--- src/rtl/multicycle_adder_if.sv ---
// Handshake and operand/result bundle for the multicycle adder.
// The slave modport is the adder side and the master modport is the producer/consumer side.
interface multicycle_adder_if #(
    parameter int WIDTH = 32
);
    logic             in_valid;
    logic             in_ready;
    logic [WIDTH-1:0] A;
    logic [WIDTH-1:0] B;
    logic             Cin;
    logic             sub;
    logic             out_valid;
    logic             out_ready;
    logic [WIDTH-1:0] Result;
    logic             Cout;
    logic             Overflow;
    logic             Zero;

    modport master (
        output in_valid, A, B, Cin, sub, out_ready,
        input  in_ready, out_valid, Result, Cout, Overflow, Zero
    );

    modport slave (
        input  in_valid, A, B, Cin, sub, out_ready,
        output in_ready, out_valid, Result, Cout, Overflow, Zero
    );
endinterface

--- src/rtl/multicycle_adder.sv ---
// Sequential add/subtract unit that processes DIGIT bits per clock cycle.
// Operands are held in shift registers that move right by one slice each CALC cycle.
// Each new sum slice enters the result register from the top.
// After NSLICE cycles the result register holds the full result in its natural bit order.
// WIDTH must be a multiple of DIGIT, and 1 <= DIGIT <= WIDTH.
module multicycle_adder #(
    parameter int WIDTH = 32,
    parameter int DIGIT = 8
) (
    input  logic                 clk,
    input  logic                 rst,
    multicycle_adder_if.slave    bus
);
    localparam int NSLICE = WIDTH / DIGIT;
    localparam int CNT_W  = (NSLICE > 1) ? $clog2(NSLICE) : 1;

    localparam logic [1:0] IDLE = 2'd0;
    localparam logic [1:0] CALC = 2'd1;
    localparam logic [1:0] DONE = 2'd2;

    logic [1:0]       state_q, state_d;
    logic [CNT_W-1:0] cnt_q, cnt_d;
    logic             carry_q, carry_d;
    logic [WIDTH-1:0] a_q, a_d;
    logic [WIDTH-1:0] b_q, b_d;
    logic [WIDTH-1:0] result_q, result_d;
    logic             cout_q, cout_d;
    logic             ovf_q, ovf_d;
    logic             zero_q, zero_d;

    logic [DIGIT:0]   sum_w;
    logic             c_into_msb;
    logic             last_slice;

    // Slice adder: the low DIGIT bits of the operand shift registers plus the held carry.
    // The carry into the slice MSB is recovered from the MSB sum bit: c_in = a ^ b ^ s.
    always_comb begin
        sum_w      = {1'b0, a_q[DIGIT-1:0]} + {1'b0, b_q[DIGIT-1:0]} + {{DIGIT{1'b0}}, carry_q};
        c_into_msb = a_q[DIGIT-1] ^ b_q[DIGIT-1] ^ sum_w[DIGIT-1];
        last_slice = (cnt_q == CNT_W'(NSLICE - 1));
    end

    // Next-state logic for the FSM, operand shift registers, result register and flags.
    always_comb begin
        state_d  = state_q;
        cnt_d    = cnt_q;
        carry_d  = carry_q;
        a_d      = a_q;
        b_d      = b_q;
        result_d = result_q;
        cout_d   = cout_q;
        ovf_d    = ovf_q;
        zero_d   = zero_q;
        case (state_q)
            IDLE: begin
                if (bus.in_valid) begin
                    a_d     = bus.A;
                    b_d     = bus.sub ? ~bus.B : bus.B;
                    carry_d = bus.sub ? 1'b1 : bus.Cin;
                    cnt_d   = '0;
                    state_d = CALC;
                end
            end
            CALC: begin
                a_d      = a_q >> DIGIT;
                b_d      = b_q >> DIGIT;
                result_d = (result_q >> DIGIT) | (WIDTH'(sum_w[DIGIT-1:0]) << (WIDTH - DIGIT));
                carry_d  = sum_w[DIGIT];
                cnt_d    = cnt_q + 1'b1;
                if (last_slice) begin
                    cout_d  = sum_w[DIGIT];
                    ovf_d   = c_into_msb ^ sum_w[DIGIT];
                    zero_d  = (result_d == '0);
                    cnt_d   = '0;
                    state_d = DONE;
                end
            end
            DONE: begin
                if (bus.out_ready) begin
                    state_d = IDLE;
                end
            end
            default: state_d = IDLE;
        endcase
    end

    // State and datapath registers; a synchronous reset aborts any operation in flight.
    always_ff @(posedge clk) begin
        if (rst) begin
            state_q  <= IDLE;
            cnt_q    <= '0;
            carry_q  <= 1'b0;
            a_q      <= '0;
            b_q      <= '0;
            result_q <= '0;
            cout_q   <= 1'b0;
            ovf_q    <= 1'b0;
            zero_q   <= 1'b0;
        end else begin
            state_q  <= state_d;
            cnt_q    <= cnt_d;
            carry_q  <= carry_d;
            a_q      <= a_d;
            b_q      <= b_d;
            result_q <= result_d;
            cout_q   <= cout_d;
            ovf_q    <= ovf_d;
            zero_q   <= zero_d;
        end
    end

    assign bus.in_ready  = (state_q == IDLE);
    assign bus.out_valid = (state_q == DONE);
    assign bus.Result    = result_q;
    assign bus.Cout      = cout_q;
    assign bus.Overflow  = ovf_q;
    assign bus.Zero      = zero_q;
endmodule

--- src/flat_wrapper.sv ---
// flat-port wrapper written by rule: the top's interface ports become plain ports
module multicycle_adder_flat 
#(
    parameter int WIDTH = 32,
    parameter int DIGIT = 8
)
  (clk, rst, bus_in_valid, bus_A, bus_B, bus_Cin, bus_sub, bus_out_ready, bus_in_ready, bus_out_valid, bus_Result, bus_Cout, bus_Overflow, bus_Zero);
  multicycle_adder_if #(.WIDTH(WIDTH)) bus_i ();
  input  logic clk;
  input  logic rst;
  input wire logic [$bits(bus_i.in_valid)-1:0] bus_in_valid;
  input wire logic [$bits(bus_i.A)-1:0] bus_A;
  input wire logic [$bits(bus_i.B)-1:0] bus_B;
  input wire logic [$bits(bus_i.Cin)-1:0] bus_Cin;
  input wire logic [$bits(bus_i.sub)-1:0] bus_sub;
  input wire logic [$bits(bus_i.out_ready)-1:0] bus_out_ready;
  output wire logic [$bits(bus_i.in_ready)-1:0] bus_in_ready;
  output wire logic [$bits(bus_i.out_valid)-1:0] bus_out_valid;
  output wire logic [$bits(bus_i.Result)-1:0] bus_Result;
  output wire logic [$bits(bus_i.Cout)-1:0] bus_Cout;
  output wire logic [$bits(bus_i.Overflow)-1:0] bus_Overflow;
  output wire logic [$bits(bus_i.Zero)-1:0] bus_Zero;
  assign bus_i.in_valid = bus_in_valid;
  assign bus_i.A = bus_A;
  assign bus_i.B = bus_B;
  assign bus_i.Cin = bus_Cin;
  assign bus_i.sub = bus_sub;
  assign bus_i.out_ready = bus_out_ready;
  assign bus_in_ready = bus_i.in_ready;
  assign bus_out_valid = bus_i.out_valid;
  assign bus_Result = bus_i.Result;
  assign bus_Cout = bus_i.Cout;
  assign bus_Overflow = bus_i.Overflow;
  assign bus_Zero = bus_i.Zero;
  multicycle_adder #(.WIDTH(WIDTH), .DIGIT(DIGIT)) u_core (.clk(clk), .rst(rst), .bus(bus_i));
endmodule
--- config.mk ---
export PLATFORM = asap7
export DESIGN_NAME = multicycle_adder_flat
export DESIGN_NICKNAME = d
export VERILOG_FILES = /design/src/rtl/multicycle_adder_if.sv /design/src/rtl/multicycle_adder.sv /design/src/flat_wrapper.sv
export SDC_FILE = /design/constraint.sdc
export NUM_CORES = 1
export LEC_CHECK = 0
export BUFFER_PORTS_ARGS = -buffer_cell BUFx2_ASAP7_75t_R
export CAP_MARGIN = 25
export CORE_MARGIN = 0.75
export CORE_UTILIZATION = 50
export CORNER = WC
export DETAILED_ROUTE_END_ITERATION = 10
export PLACE_DENSITY_LB_ADDON = 0.25
export SLEW_MARGIN = 10
export SYNTH_ARGS = -nofsm -noshare
export SYNTH_HDL_FRONTEND = slang
export SYNTH_SLANG_ARGS = --single-unit
--- constraint.sdc ---
# times in ps, capacitances in fF
create_clock -name clk -period 640 [get_ports clk]
set_clock_uncertainty 20 [all_clocks]
set_input_delay 128 -clock clk [delete_from_list [all_inputs] [get_ports clk]]
set_output_delay 128 -clock clk [all_outputs]
set_load 10 [all_outputs]
==> results of run 1 <==
[through the flow]
stage / utilization (%) / setup WS [ps] / total power [mW] / std cells
2_1_floorplan: - / 66.8 / 0.272 / 564
3_3_place_gp: 54.3 / 55.8 / 0.284 / 695
3_5_place_dp: 54.3 / 43.4 / 0.285 / 695
4_1_cts: 55.3 / 35.8 / 0.357 / 709
5_1_grt: 55.3 / 16.8 / 0.366 / 709
6_report: 55.3 / 35.2 / 0.355 / 709
[state kept, by name (all words and copies together) (netlist names)]
register             cells
u_core.b_q              32
u_core.bus.Zero          1
u_core.carry_q           1
u_core.cnt_q             2
u_core.a_q              32
u_core.bus.Cout          1
u_core.bus.Result       32
u_core.state_q           2
u_core.bus.Overflow      1
[synthesized netlist by cell type (all sizes together), types with 8 or more instances]
| master | number |
|---|---|
| AND2 | 19 |
| NAND2 | 39 |
| XNOR2 | 40 |
| NOR2 | 29 |
| INV | 53 |
| AOI211 | 25 |
| AO32 | 8 |
| OA222 | 24 |
| DFFHQN | 104 |
| BUF | 79 |
| OA211 | 61 |
| AO21 | 26 |
[where the power goes]
part | total [mW] | leakage (nW) | internal (mW) | switching [mW]
Sequential | 0.176 | 285 | 0.167 | 0.00844
Clock | 0.0767 | 24.8 | 0.0298 | 0.0469
Combinational | 0.102 | 630 | 0.0474 | 0.0544
[logic make-up (layout without fill, tap and decap cells)]
kind of cell	count (synthesis)	count (layout)	synth area share, %
flip-flops	104	104	38.6
AND/OR/NAND/NOR	110	110	12.6
XOR/XNOR	45	45	9.21
adder cells (fa/ha/maj)	8	8	1.52
AO/OA/AOI/OAI	165	165	27.6
buffers and inverters	132	185	10.5
[final cells by class]
type | count | area share (%)
Clock buffer | 12 | 1.53
Clock inverter | 2 | 0.204
Inverter | 53 | 2.72
Multi-Input combinational cell | 328 | 46.6
Sequential cell | 104 | 35.4
Tap cell | 92 | 3.13
Timing Repair Buffer | 118 | 10.4
[worst max-delay path, cell delays in order, from the launching register on]
cell,delay [ps]
DFFHQNx1,91
INVx1,27
FAx1,51
INVx1,35
FAx1,83
AND5x1,72
AND5x1,62
AND5x1,63
AND4x1,48
AO22x2,33
[worst max-delay path by stage]
stage | from | end | slack [ps] | cells after the start
4_1_cts | u_core.a_q[0] | u_core.bus.Zero | 36 | 9
2_1_floorplan | u_core.a_q[0] | u_core.bus.Zero | 67 | 9
6_report | u_core.a_q[0] | u_core.bus.Zero | 35 | 9
3_3_place_gp | u_core.a_q[0] | u_core.bus.Zero | 56 | 9
3_5_place_dp | u_core.a_q[0] | u_core.bus.Zero | 43 | 9
5_1_grt | u_core.a_q[0] | u_core.bus.Zero | 17 | 9
[routing by layer]
metal / share of wire, % / routed length (um) / global-route usage [%] / vias to the layer above
M1: - / - / - / 2047
M2: 41 / 589 / 21.5 / 2807
M3: 48 / 703 / 18.1 / 251
M4: 8.0 / 116 / 3.10 / 49
M5: 2.9 / 42 / 2.73 / 0
M6: 0 / 0 / 0 / 0
M7: 0 / 0 / 0 / -
==> results list, run 1 <==
- Starting Density: around 51%
- Area used by multi-input combinational logic: 40.0 um2
- The worst hold path terminates at u_core.state_q[1].
* Power density normalized to cell area: 4150 nW/um2
- Number of gates given a new drive strength after cts: 0
* Worst path arrival time: about 660 ps
- Starting DRC count in detailed routing: 186
- Final WL: about 1500 um
- Via count: 5154
- Total nets after synthesis: approximately 640
- Number of vias per cell after detailed routing: 7.27
- Antenna diode count: 0
- Worst-margin pin slew: 262 ps
- In this run the remaining antenna-violating nets after routing total 0.
- The clock period could shrink to 605 ps.
* Fill cells: 791
- On the final layout, the worst hold slack is between 40 and 50 ps.
- Final-report hold violation count: 0
- In this run the critical register-to-register path is launched from u_core.a_q[0].
- Reg-to-reg setup timing slack: 35 ps
* Number of I/O port buffers: 106
- After routing, the total negative slack on setup checks comes to 0 ps.
* Cell count after synthesis: 564
- Fraction of layout cells with a size suffix above 1: 48.5%
* Worst-path clk slew: 43 ps
- Leading cell types in the layout, fill and taps excluded: 112 x BUFx2, 104 x DFFHQNx1, 61 x OA211x2
- In this run the critical register-to-register path is captured at u_core.bus.Zero.
- The startpoint identified for the worst hold timing path is bus_out_ready.
- Count of max-cap constraint violations: 0
* Area growth syn-to-layout: 9.12%
- Highest clock rate: ~1.7 GHz
- Most common cell after layout, fill and taps aside: BUFx2
- Routability cong.: 0.581
- 1st-pass router iterations: 4
* Area used by sequential logic in the layout: 30.3 um2
- The min-delay analysis places its worst path in the category primary input to flop.
- Measured along the y axis, the die boundary spans 14.0 um.
- Pins over their slew limit: 0
- Headroom to the max-slew limit: 18.2%
- Layout net count: 686
- The synthesized design spends more area on one cell type than any other, namely DFFHQNx1.
* Clock tree from TritonCTS: done
- In this run the cell area of the synthesized design comes to 78.5 um2.
- Clock latency on the worst-skew pair, taken at its later pin, is 97 ps.
- Leakage power figure: 940 nW
* Number of global-route vias before repair: 4943
* Global routing usage summed across all routing layers: approximately a tenth
* Horiz. Die Dim: 14.0 um
- The average instance in the mapped netlist occupies 0.139 um2.
* Pin count of the biggest net entering global routing: 56
- Mean routed wirelength per cell: 2.05 um
* GRT Residual Overflow: 0
- Post-CTS setup buffer count: 0
- Syn. warnings: 1
- Synthesis-stage register bit count: roughly 100
* IO Pins: between 100 and 150
- Counting instances, the worst hold path has a depth of 3.
- Sinks on the clock net: 104
- The worst register-to-register path has a depth of 9.
- The flow ran to the end, and the final reports show no timing, DRC or antenna violations.
- For the worst setup path, the data required time is 697 ps.
- Largest fanout on the critical path: 2
* Number of buffers on the longest clock path: 2
* CP Launch Type: flop
- CTS built an H-tree with a depth of 3.
- Synth top area share: 38.6%
- Placed wire-length estimate after detailed placement: 1030 um
- Setup repair after global routing left no endpoint under its margin.
- CTS Root Buffer Type: BUFx4
- Critical Path Sink Type: flop
- Remaining design rule violation count: 0
- The first global-routing pass estimated 2360 um of wire.
- Fraction of synthesis flops using an asynchronous set or reset pin: 0%
- Sequential elements use 38.6% of the synthesized area.
* # setup viols final: 0
- The setup path with the least slack is of type flop to flop.
* Top cells by area, synth: DFFHQNx1 39%, OA211x2 9.1%, XNOR2x2 8.0%
* Area of the die: a little under 200 um2
- Final period util: between 90% and 100%
- Hold buffer count at cts: 0
- Final standard cell area without fillers: approximately 86 um2
* Clock buffers created by TritonCTS: 9
* Peak ir drop on the vdd network: 1.23 mV
* Dominant register cell in the synthesized netlist: DFFHQNx1
- Core region area: 155 um2
- Post-detailed-placement cell area: 84.2 um2
- # rows: 46
- The number of different library cells used by synthesis comes to 32.
(Power assumes the default switching activity.)
==> inputs of run 2 (changes only) <==
==> constraint.sdc (replaced) <==
# times in ps, capacitances in fF
create_clock -name clk -period 670 [get_ports clk]
set_clock_uncertainty 20 [all_clocks]
set_input_delay 134 -clock clk [delete_from_list [all_inputs] [get_ports clk]]
set_output_delay 134 -clock clk [all_outputs]
set_load 10 [all_outputs]
==> run 2 against run 1 <==
  * Register-to-register slack better by 24 ps
  * Sequential power fell by 5%
  * Highest routed layer unchanged
  * Global-route usage down 0.24 points
  * Routed wire length down 1.1%
  * Largest power group unchanged
==> results list, run 2 (same netlist as run 1, synthesis figures left out) <==
- Uppermost metal layer occupied by signal nets: M5
* Combinational Power Share: 28.4% (-0.4 points)
- Post-route M2 wirelength: 575 um (-2.4%)
* Detail Route M4 WL: 126 um (+8.6%)
* Global-route wire length before repair: 2310 um (-2.4%)
- The filler-free cell count of the finished design came to 711 (+0.28%).
* Worst path arrival time: 667 ps (+5 ps)
- The half-perimeter wire length of the detailed placement result came to 1040 um (+0.43%).
- The endpoint identified for the worst register-to-register timing path is u_core.bus.Zero.
- IO Pins: 107 (unchanged)
- The required time reported for the critical path endpoint was 727 ps (+30 ps).
* Final-report hold violation count: 0 (unchanged)
* Routability cong.: 0.575 (-1.1%)
- The cell leakage power was 943 nW (+0.39%).
- Clock latency on the worst-skew pair: 97 ps (about the same)
* Number of I/O port buffers: 106 (unchanged)
- Cell with the largest stage delay on the worst path: FAx1
- The standard-cell row count is 46 (unchanged).
* Critical Path Sink Type: flop
* Pins over their slew limit: 0 (unchanged)
- The height of the chip is 14.0 um (unchanged).
* Power density normalized to cell area: 4000 nW/um2 (-3.4%)
- The upper clock frequency limit is 1.64 GHz (-0.91%).
- The number of levels the H-tree was split into came to 3 (unchanged).
- Global routing usage summed across all routing layers: 9.07% (-0.24 points)
* Number of gates given a new drive strength after cts: 0 (unchanged)
- Setup slack after placement: 68.0 ps (+24.5 ps)
- Final period util: 91.1% (-3.4 points)
- The overall die width came to 14.0 um (unchanged).
* # setup viols final: 0 (unchanged)
* Fill cells: 820 (+3.7%)
- Headroom to the max-slew limit: 18.9% (+0.72 points)
- The library cells used most frequently in the layout, excluding fill and tap cells, are 113 x BUFx2, 104 x DFFHQNx1, 61 x OA211x2.
* Final setup TNS: 0 ps (unchanged)
* Post-CTS setup buffer count: 0 (unchanged)
* Mean routed wirelength per cell: 2.02 um (-1.4%)
* Bufs and invs on worst path: 2 (unchanged)
- Setup repair after global routing left no endpoint under its margin.
* Most common cell after layout, fill and taps aside: BUFx2
- Hold buffer count at cts: 0 (unchanged)
* Number of vias per cell after detailed routing: 7.37 (+1.4%)
* Crit-path max cell delay: 92 ps (about the same)
- From synthesis to final layout, the design area changed by 9.40%.
* Peak ir drop on the vdd network: 1.13 mV (-8.2%)
- Post-Route Hold Slack: 55.8 ps (+9.08 ps)
* Worst-path clk slew: 44 ps (about the same)
- The initial detailed-routing violation count is 218 (+17%).
- Pin count of the biggest net entering global routing: 56 (unchanged)
* Worst reg-to-reg path cell count: 9 (unchanged)
- Top cell by count, worst path: AND5x1
- In this run the worst hold path is classified as primary input to flop.
- Remaining design rule violation count: 0 (unchanged)
- CP Launch Type: flop
- The number of clock buffers inserted by TritonCTS is 9 (unchanged).
- The top fanout value on the critical path was 2 (unchanged).
- Final Worst Setup Slack: 59.7 ps (+24.5 ps)
- Switching fraction of total power: 31.2% (+0.32 points)
- CTS placed an instance of BUFx4 at the clock tree root.
- Detail Route Antenna Nets: 0 (unchanged)
- The time the worst path needs with I/O delays and setup came to 610 ps (+5.53 ps).
* Count of max-cap constraint violations: 0 (unchanged)
- Starting Density: 50.7% (unchanged)
- Reg-to-reg setup timing slack: 60 ps (+24 ps)
- The diode insertion count for antenna repair was 0 (unchanged).
* Sinks on the clock net: 104 (unchanged)
- Crit path depth: 9 (unchanged)
- P_sw: 0.107 mW (-2.2%)
- In this design, the largest share of critical-path delay is due to simple AND/OR/NAND/NOR gates.
* Final standard cell area without fillers: 85.9 um2 (+0.26%)
* Share of total power in the clock network: 22.7% (+1.1 points)
* Source of the worst register-to-register timing path: u_core.a_q[0]
- Overall power after layout: 0.344 mW (-3.2%)
- The flow ran to the end, and the final reports show no timing, DRC or antenna violations.
* Timing endpoint of the critical path: u_core.bus.Zero
- Final WL: 1440 um (-1.1%)
* Core region area: 155 um2 (unchanged)
- TritonCTS built the clock tree.
- Layout net count: 686 (unchanged)
* 1st-pass router iterations: 4 (unchanged)
- Number of global-route vias before repair: 4891 (-1.1%)
- The part of the power in registers is 48.9% (-0.7 points).
- GRT Residual Overflow: 0 (unchanged)
- Via count: 5239 (+1.6%)
- The signal on the critical path passes through INVx1 -> FAx1 -> INVx1 -> FAx1 -> AND5x1 -> AND5x1 -> AND5x1 -> AND4x1 -> AO22x2.
- Core occupancy in the finished layout: 55.4% (+0.14 points)
- The number of placed instances with taps included is 695 (unchanged).
- Cell internal power dissipation: 0.236 mW (-3.6%)
- Fraction of layout cells with a size suffix above 1: 48.6% (+0.17 points)
- The placed instance area was 84.2 um2 (about the same).
- The M3 wire length is 687 um (-2.3%).
- The startpoint identified for the worst hold timing path is bus_out_ready.
- The overall die area is 197 um2 (unchanged).
- Setup CP Type: flop to flop
- The clock tree buffer depth is 2 (unchanged).
- The slew at the pin closest to its max-slew limit was 260 ps (-2.31 ps).
* Startpoint of the most critical setup path: u_core.a_q[0]
run 2: changes by cell type in the layout (fill, tap and decap cells not counted), sizes merged:
cell / previous run / this run
BUF: 130 / 131
INV: 55 / 56
run 2: cell type report:
| class | instances | area (um2) | area share, % |
|---|---|---|---|
| inverters | 53 | 2.33 | 2.72 |
| multi-input cells | 328 | 40.0 | 46.5 |
| flip-flops and latches | 104 | 30.3 | 35.3 |
| well taps | 92 | 2.68 | 3.12 |
| repair buffers | 118 | 8.91 | 10.4 |
| clock inverters | 3 | 0.292 | 0.340 |
| clock buffers | 13 | 1.39 | 1.61 |
run 2: worst min path at each step:
stage / endpoint / cells after the start
3_3_place_gp: u_core.a_q[8] / 1
5_1_grt: u_core.state_q[1] / 3
4_1_cts: u_core.state_q[1] / 3
3_5_place_dp: u_core.a_q[12] / 1
6_report: u_core.state_q[1] / 3
2_1_floorplan: u_core.a_q[10] / 1
run 2: power groups by stage:
stage	sequential, mW	combinational, mW	clock, mW
after floorplan	0.173	0.0868	0
after global placement	0.174	0.0971	0
after detailed placement	0.174	0.0979	0
after CTS	0.168	0.0981	0.0786
after global routing	0.169	0.102	0.0829
final	0.168	0.0977	0.0780
run 2: metal layers:
layer  vias up  GRT usage [%]
M1        2050              -
M2        2846           20.9
M3         293           17.8
M4          50           2.59
M5           0           2.99
M6           0              0
M7           -              0
run 2: tightest hold or removal path, stage by stage:
cell and delay [ps]:
BUFx2 20, OR3x1 27, AOI21x1 16
==> inputs of run 3 (changes only) <==
--- a/config.mk
+++ b/config.mk
@@ -10,6 +10,7 @@
 export CORE_MARGIN = 0.75
 export CORE_UTILIZATION = 50
 export CORNER = WC
+export CTS_BUF_LIST = BUFx8_ASAP7_75t_R BUFx16f_ASAP7_75t_R
 export DETAILED_ROUTE_END_ITERATION = 10
 export PLACE_DENSITY_LB_ADDON = 0.25
 export SLEW_MARGIN = 10
==> run 3 against run 2 <==
  * Utilization rose by 0.33 points
  * Power rose by 4.3%
  * Via count rose by 0.23%
==> results list, run 3 (same netlist as run 1, synthesis figures left out) <==
- The total of fill cells in the finished design came to 811 (-1.1%).
- The upper clock frequency limit was 1.65 GHz (+0.88%).
* Worst-margin pin slew: 260 ps (+0.0314 ps)
- Headroom to the max-slew limit: 18.9% (about the same)
* Combinational Power Share: 27.2% (-1.2 points)
* Core region area: 155 um2 (unchanged)
- Pin count of the biggest net entering global routing: 56 (unchanged)
* Largest fanout on the critical path: 2 (unchanged)
* Worst-path clk slew: 28 ps (-16 ps)
- Detail Route Antenna Nets: 0 (unchanged)
- Setup repair after global routing left no endpoint under its margin.
* Number of buffers on the longest clock path: 2 (unchanged)
* # setup viols final: 0 (unchanged)
- Power density normalized to cell area: 4150 nW/um2 (+3.7%)
- Count of max-cap constraint violations: 0 (unchanged)
* Worst path arrival time: 645 ps (-22 ps)
- The summed negative setup slack over all endpoints was 0 ps (unchanged).
- Global-route wire length before repair: 2310 um (about the same)
- Starting Density: 50.7% (unchanged)
* Worst EP required: 710 ps (-17 ps)
- Fraction of layout cells with a size suffix above 1: 48.3% (-0.32 points)
- The half-perimeter wire length of the detailed placement result is 1040 um (unchanged).
- Switching fraction of total power: 30.4% (-0.85 points)
- Sinks on the clock net: 104 (unchanged)
* Share of total power in the clock network: 25.6% (+2.9 points)
- Result of the run: finished clean
* Critical Path Sink Type: flop
- Clock tree from TritonCTS: done
- Mean routed wirelength per cell: 2.03 um (+0.56%)
- Tmin final: 605 ps (-5.34 ps)
- The final cycle utilization of the critical path was 90.3% (-0.80 points).
* Routability cong.: 0.575 (unchanged)
- Leakage power figure: 955 nW (+1.2%)
- The initial detailed-routing violation count came to 168 (-23%).
- CTS Root Buffer Type: BUFx8
- Uppermost metal layer occupied by signal nets: M5
- The number of input and output port buffers inserted was 106 (unchanged).
- Relative contribution of sequential cells to total power: 47.2% (-1.7 points)
- The power dissipated by switching net loads is 0.109 mW (+1.4%).
- Cell internal power dissipation: 0.249 mW (+5.6%)
- Setup CP Type: flop to flop
- The total track usage is 9.13% (+0.062 points).
- Layout net count: 686 (unchanged)
- The number of design rule violations left after detail routing is 0 (unchanged).
- DIE HEIGHT: 14.0 um (unchanged)
- Final WL: 1440 um (+0.56%)
* Leading cell types in the layout, fill and taps excluded: 111 x BUFx2, 104 x DFFHQNx1, 61 x OA211x2
- Post-CTS setup buffer count: 0 (unchanged)
- The length of routed M4 wiring was 126 um (unchanged).
- The number of vias after detailed routing is 5251 (+0.23%).
- The quantity of gates resized following cts came to 0 (unchanged).
* Final Worst Setup Slack: 65.0 ps (+5.34 ps)
* Clock latency on the worst-skew pair: 79 ps (-18 ps)
* Post-Route Hold Slack: 64.5 ps (+8.63 ps)
- Number of global-route vias before repair: 4891 (unchanged)
* IO Pins: 107 (unchanged)
- Antenna diode count: 0 (unchanged)
- Post-route M2 wirelength: 580 um (+0.87%)
* 1st-pass router iterations: 4 (unchanged)
- The number of clock buffers inserted by TritonCTS is 9 (unchanged).
- Area growth syn-to-layout: 10.0%
* Setup slack after placement: 68.0 ps (unchanged)
* Horiz. Die Dim: 14.0 um (unchanged)
- M3 wire length: 686 um (-0.15%)
* Area of the die: 197 um2 (unchanged)
- The via-per-instance ratio was 7.39 (+0.23%).
- The worst vdd rail ir drop is 1.38 mV (+22%).
- In this run the worst hold path is classified as flop to flop.
- GRT Residual Overflow: 0 (unchanged)
- Most common cell after layout, fill and taps aside: BUFx2
- STA classifies the critical path startpoint as a flop.
- Hold buffer count at cts: 0 (unchanged)
- CTS H-tree depth: 3 (unchanged)
- The standard-cell row count is 46 (unchanged).
- Pins over their slew limit: 0 (unchanged)
- Final-report hold violation count: 0 (unchanged)
[run 3: cell types whose count changed in the layout (fill, tap and decap cells not counted), sizes merged]
cell and change:
BUF -3, INV +3
[run 3: final timing paths]
kind / to / start / cells past startpoint / slack [ps]
max: u_core.bus.Zero / u_core.a_q[0] / 9 / 65
min: u_core.a_q[12] / u_core.a_q[12] / 1 / 64
max reg2reg: u_core.bus.Zero / u_core.a_q[0] / 9 / 65
min reg2reg: u_core.a_q[12] / u_core.a_q[12] / 1 / 64
[run 3: area by class of cell]
class | count | area (um2) | area share [%]
inverters | 53 | 2.33 | 2.70
flip-flops and latches | 104 | 30.3 | 35.1
multi-input cells | 328 | 40.0 | 46.3
well taps | 92 | 2.68 | 3.10
clock buffers | 10 | 1.75 | 2.02
repair buffers | 118 | 8.91 | 10.3
clock inverters | 6 | 0.437 | 0.506
[run 3: routing by layer]
layer / vias up / GRT usage (%)
M4: 56 / 2.59
M5: 0 / 3.33
M3: 305 / 17.8
M2: 2840 / 20.9
M6: 0 / 0
M7: - / 0
M1: 2050 / -
[run 3: worst max-delay path: stages (launching register included)]
cell and delay, ps:
DFFHQNx1 85, INVx1 27, FAx1 51, INVx1 34
FAx1 92, AND5x1 74, AND5x1 61, AND5x1 63
AND4x1 46, AO22x2 33
[run 3: power groups by stage]
stage	Combinational, mW	Sequential [mW]	Clock [mW]
CTS	0.0981	0.169	0.0924
floorplan	0.0868	0.173	0
detailed placement	0.0979	0.174	0
global placement	0.0971	0.174	0
global route	0.102	0.170	0.0967
finish	0.0977	0.169	0.0917
[run 3: per-stage QoR]
stage	power (mW)	util, %	area, um2	cells
floorplan	0.259	-	78.5	564
global placement	0.271	54.4	84.2	695
detailed placement	0.272	54.4	84.2	695
CTS	0.360	55.8	86.4	711
global route	0.369	55.8	86.4	711
finish	0.359	55.8	86.4	711
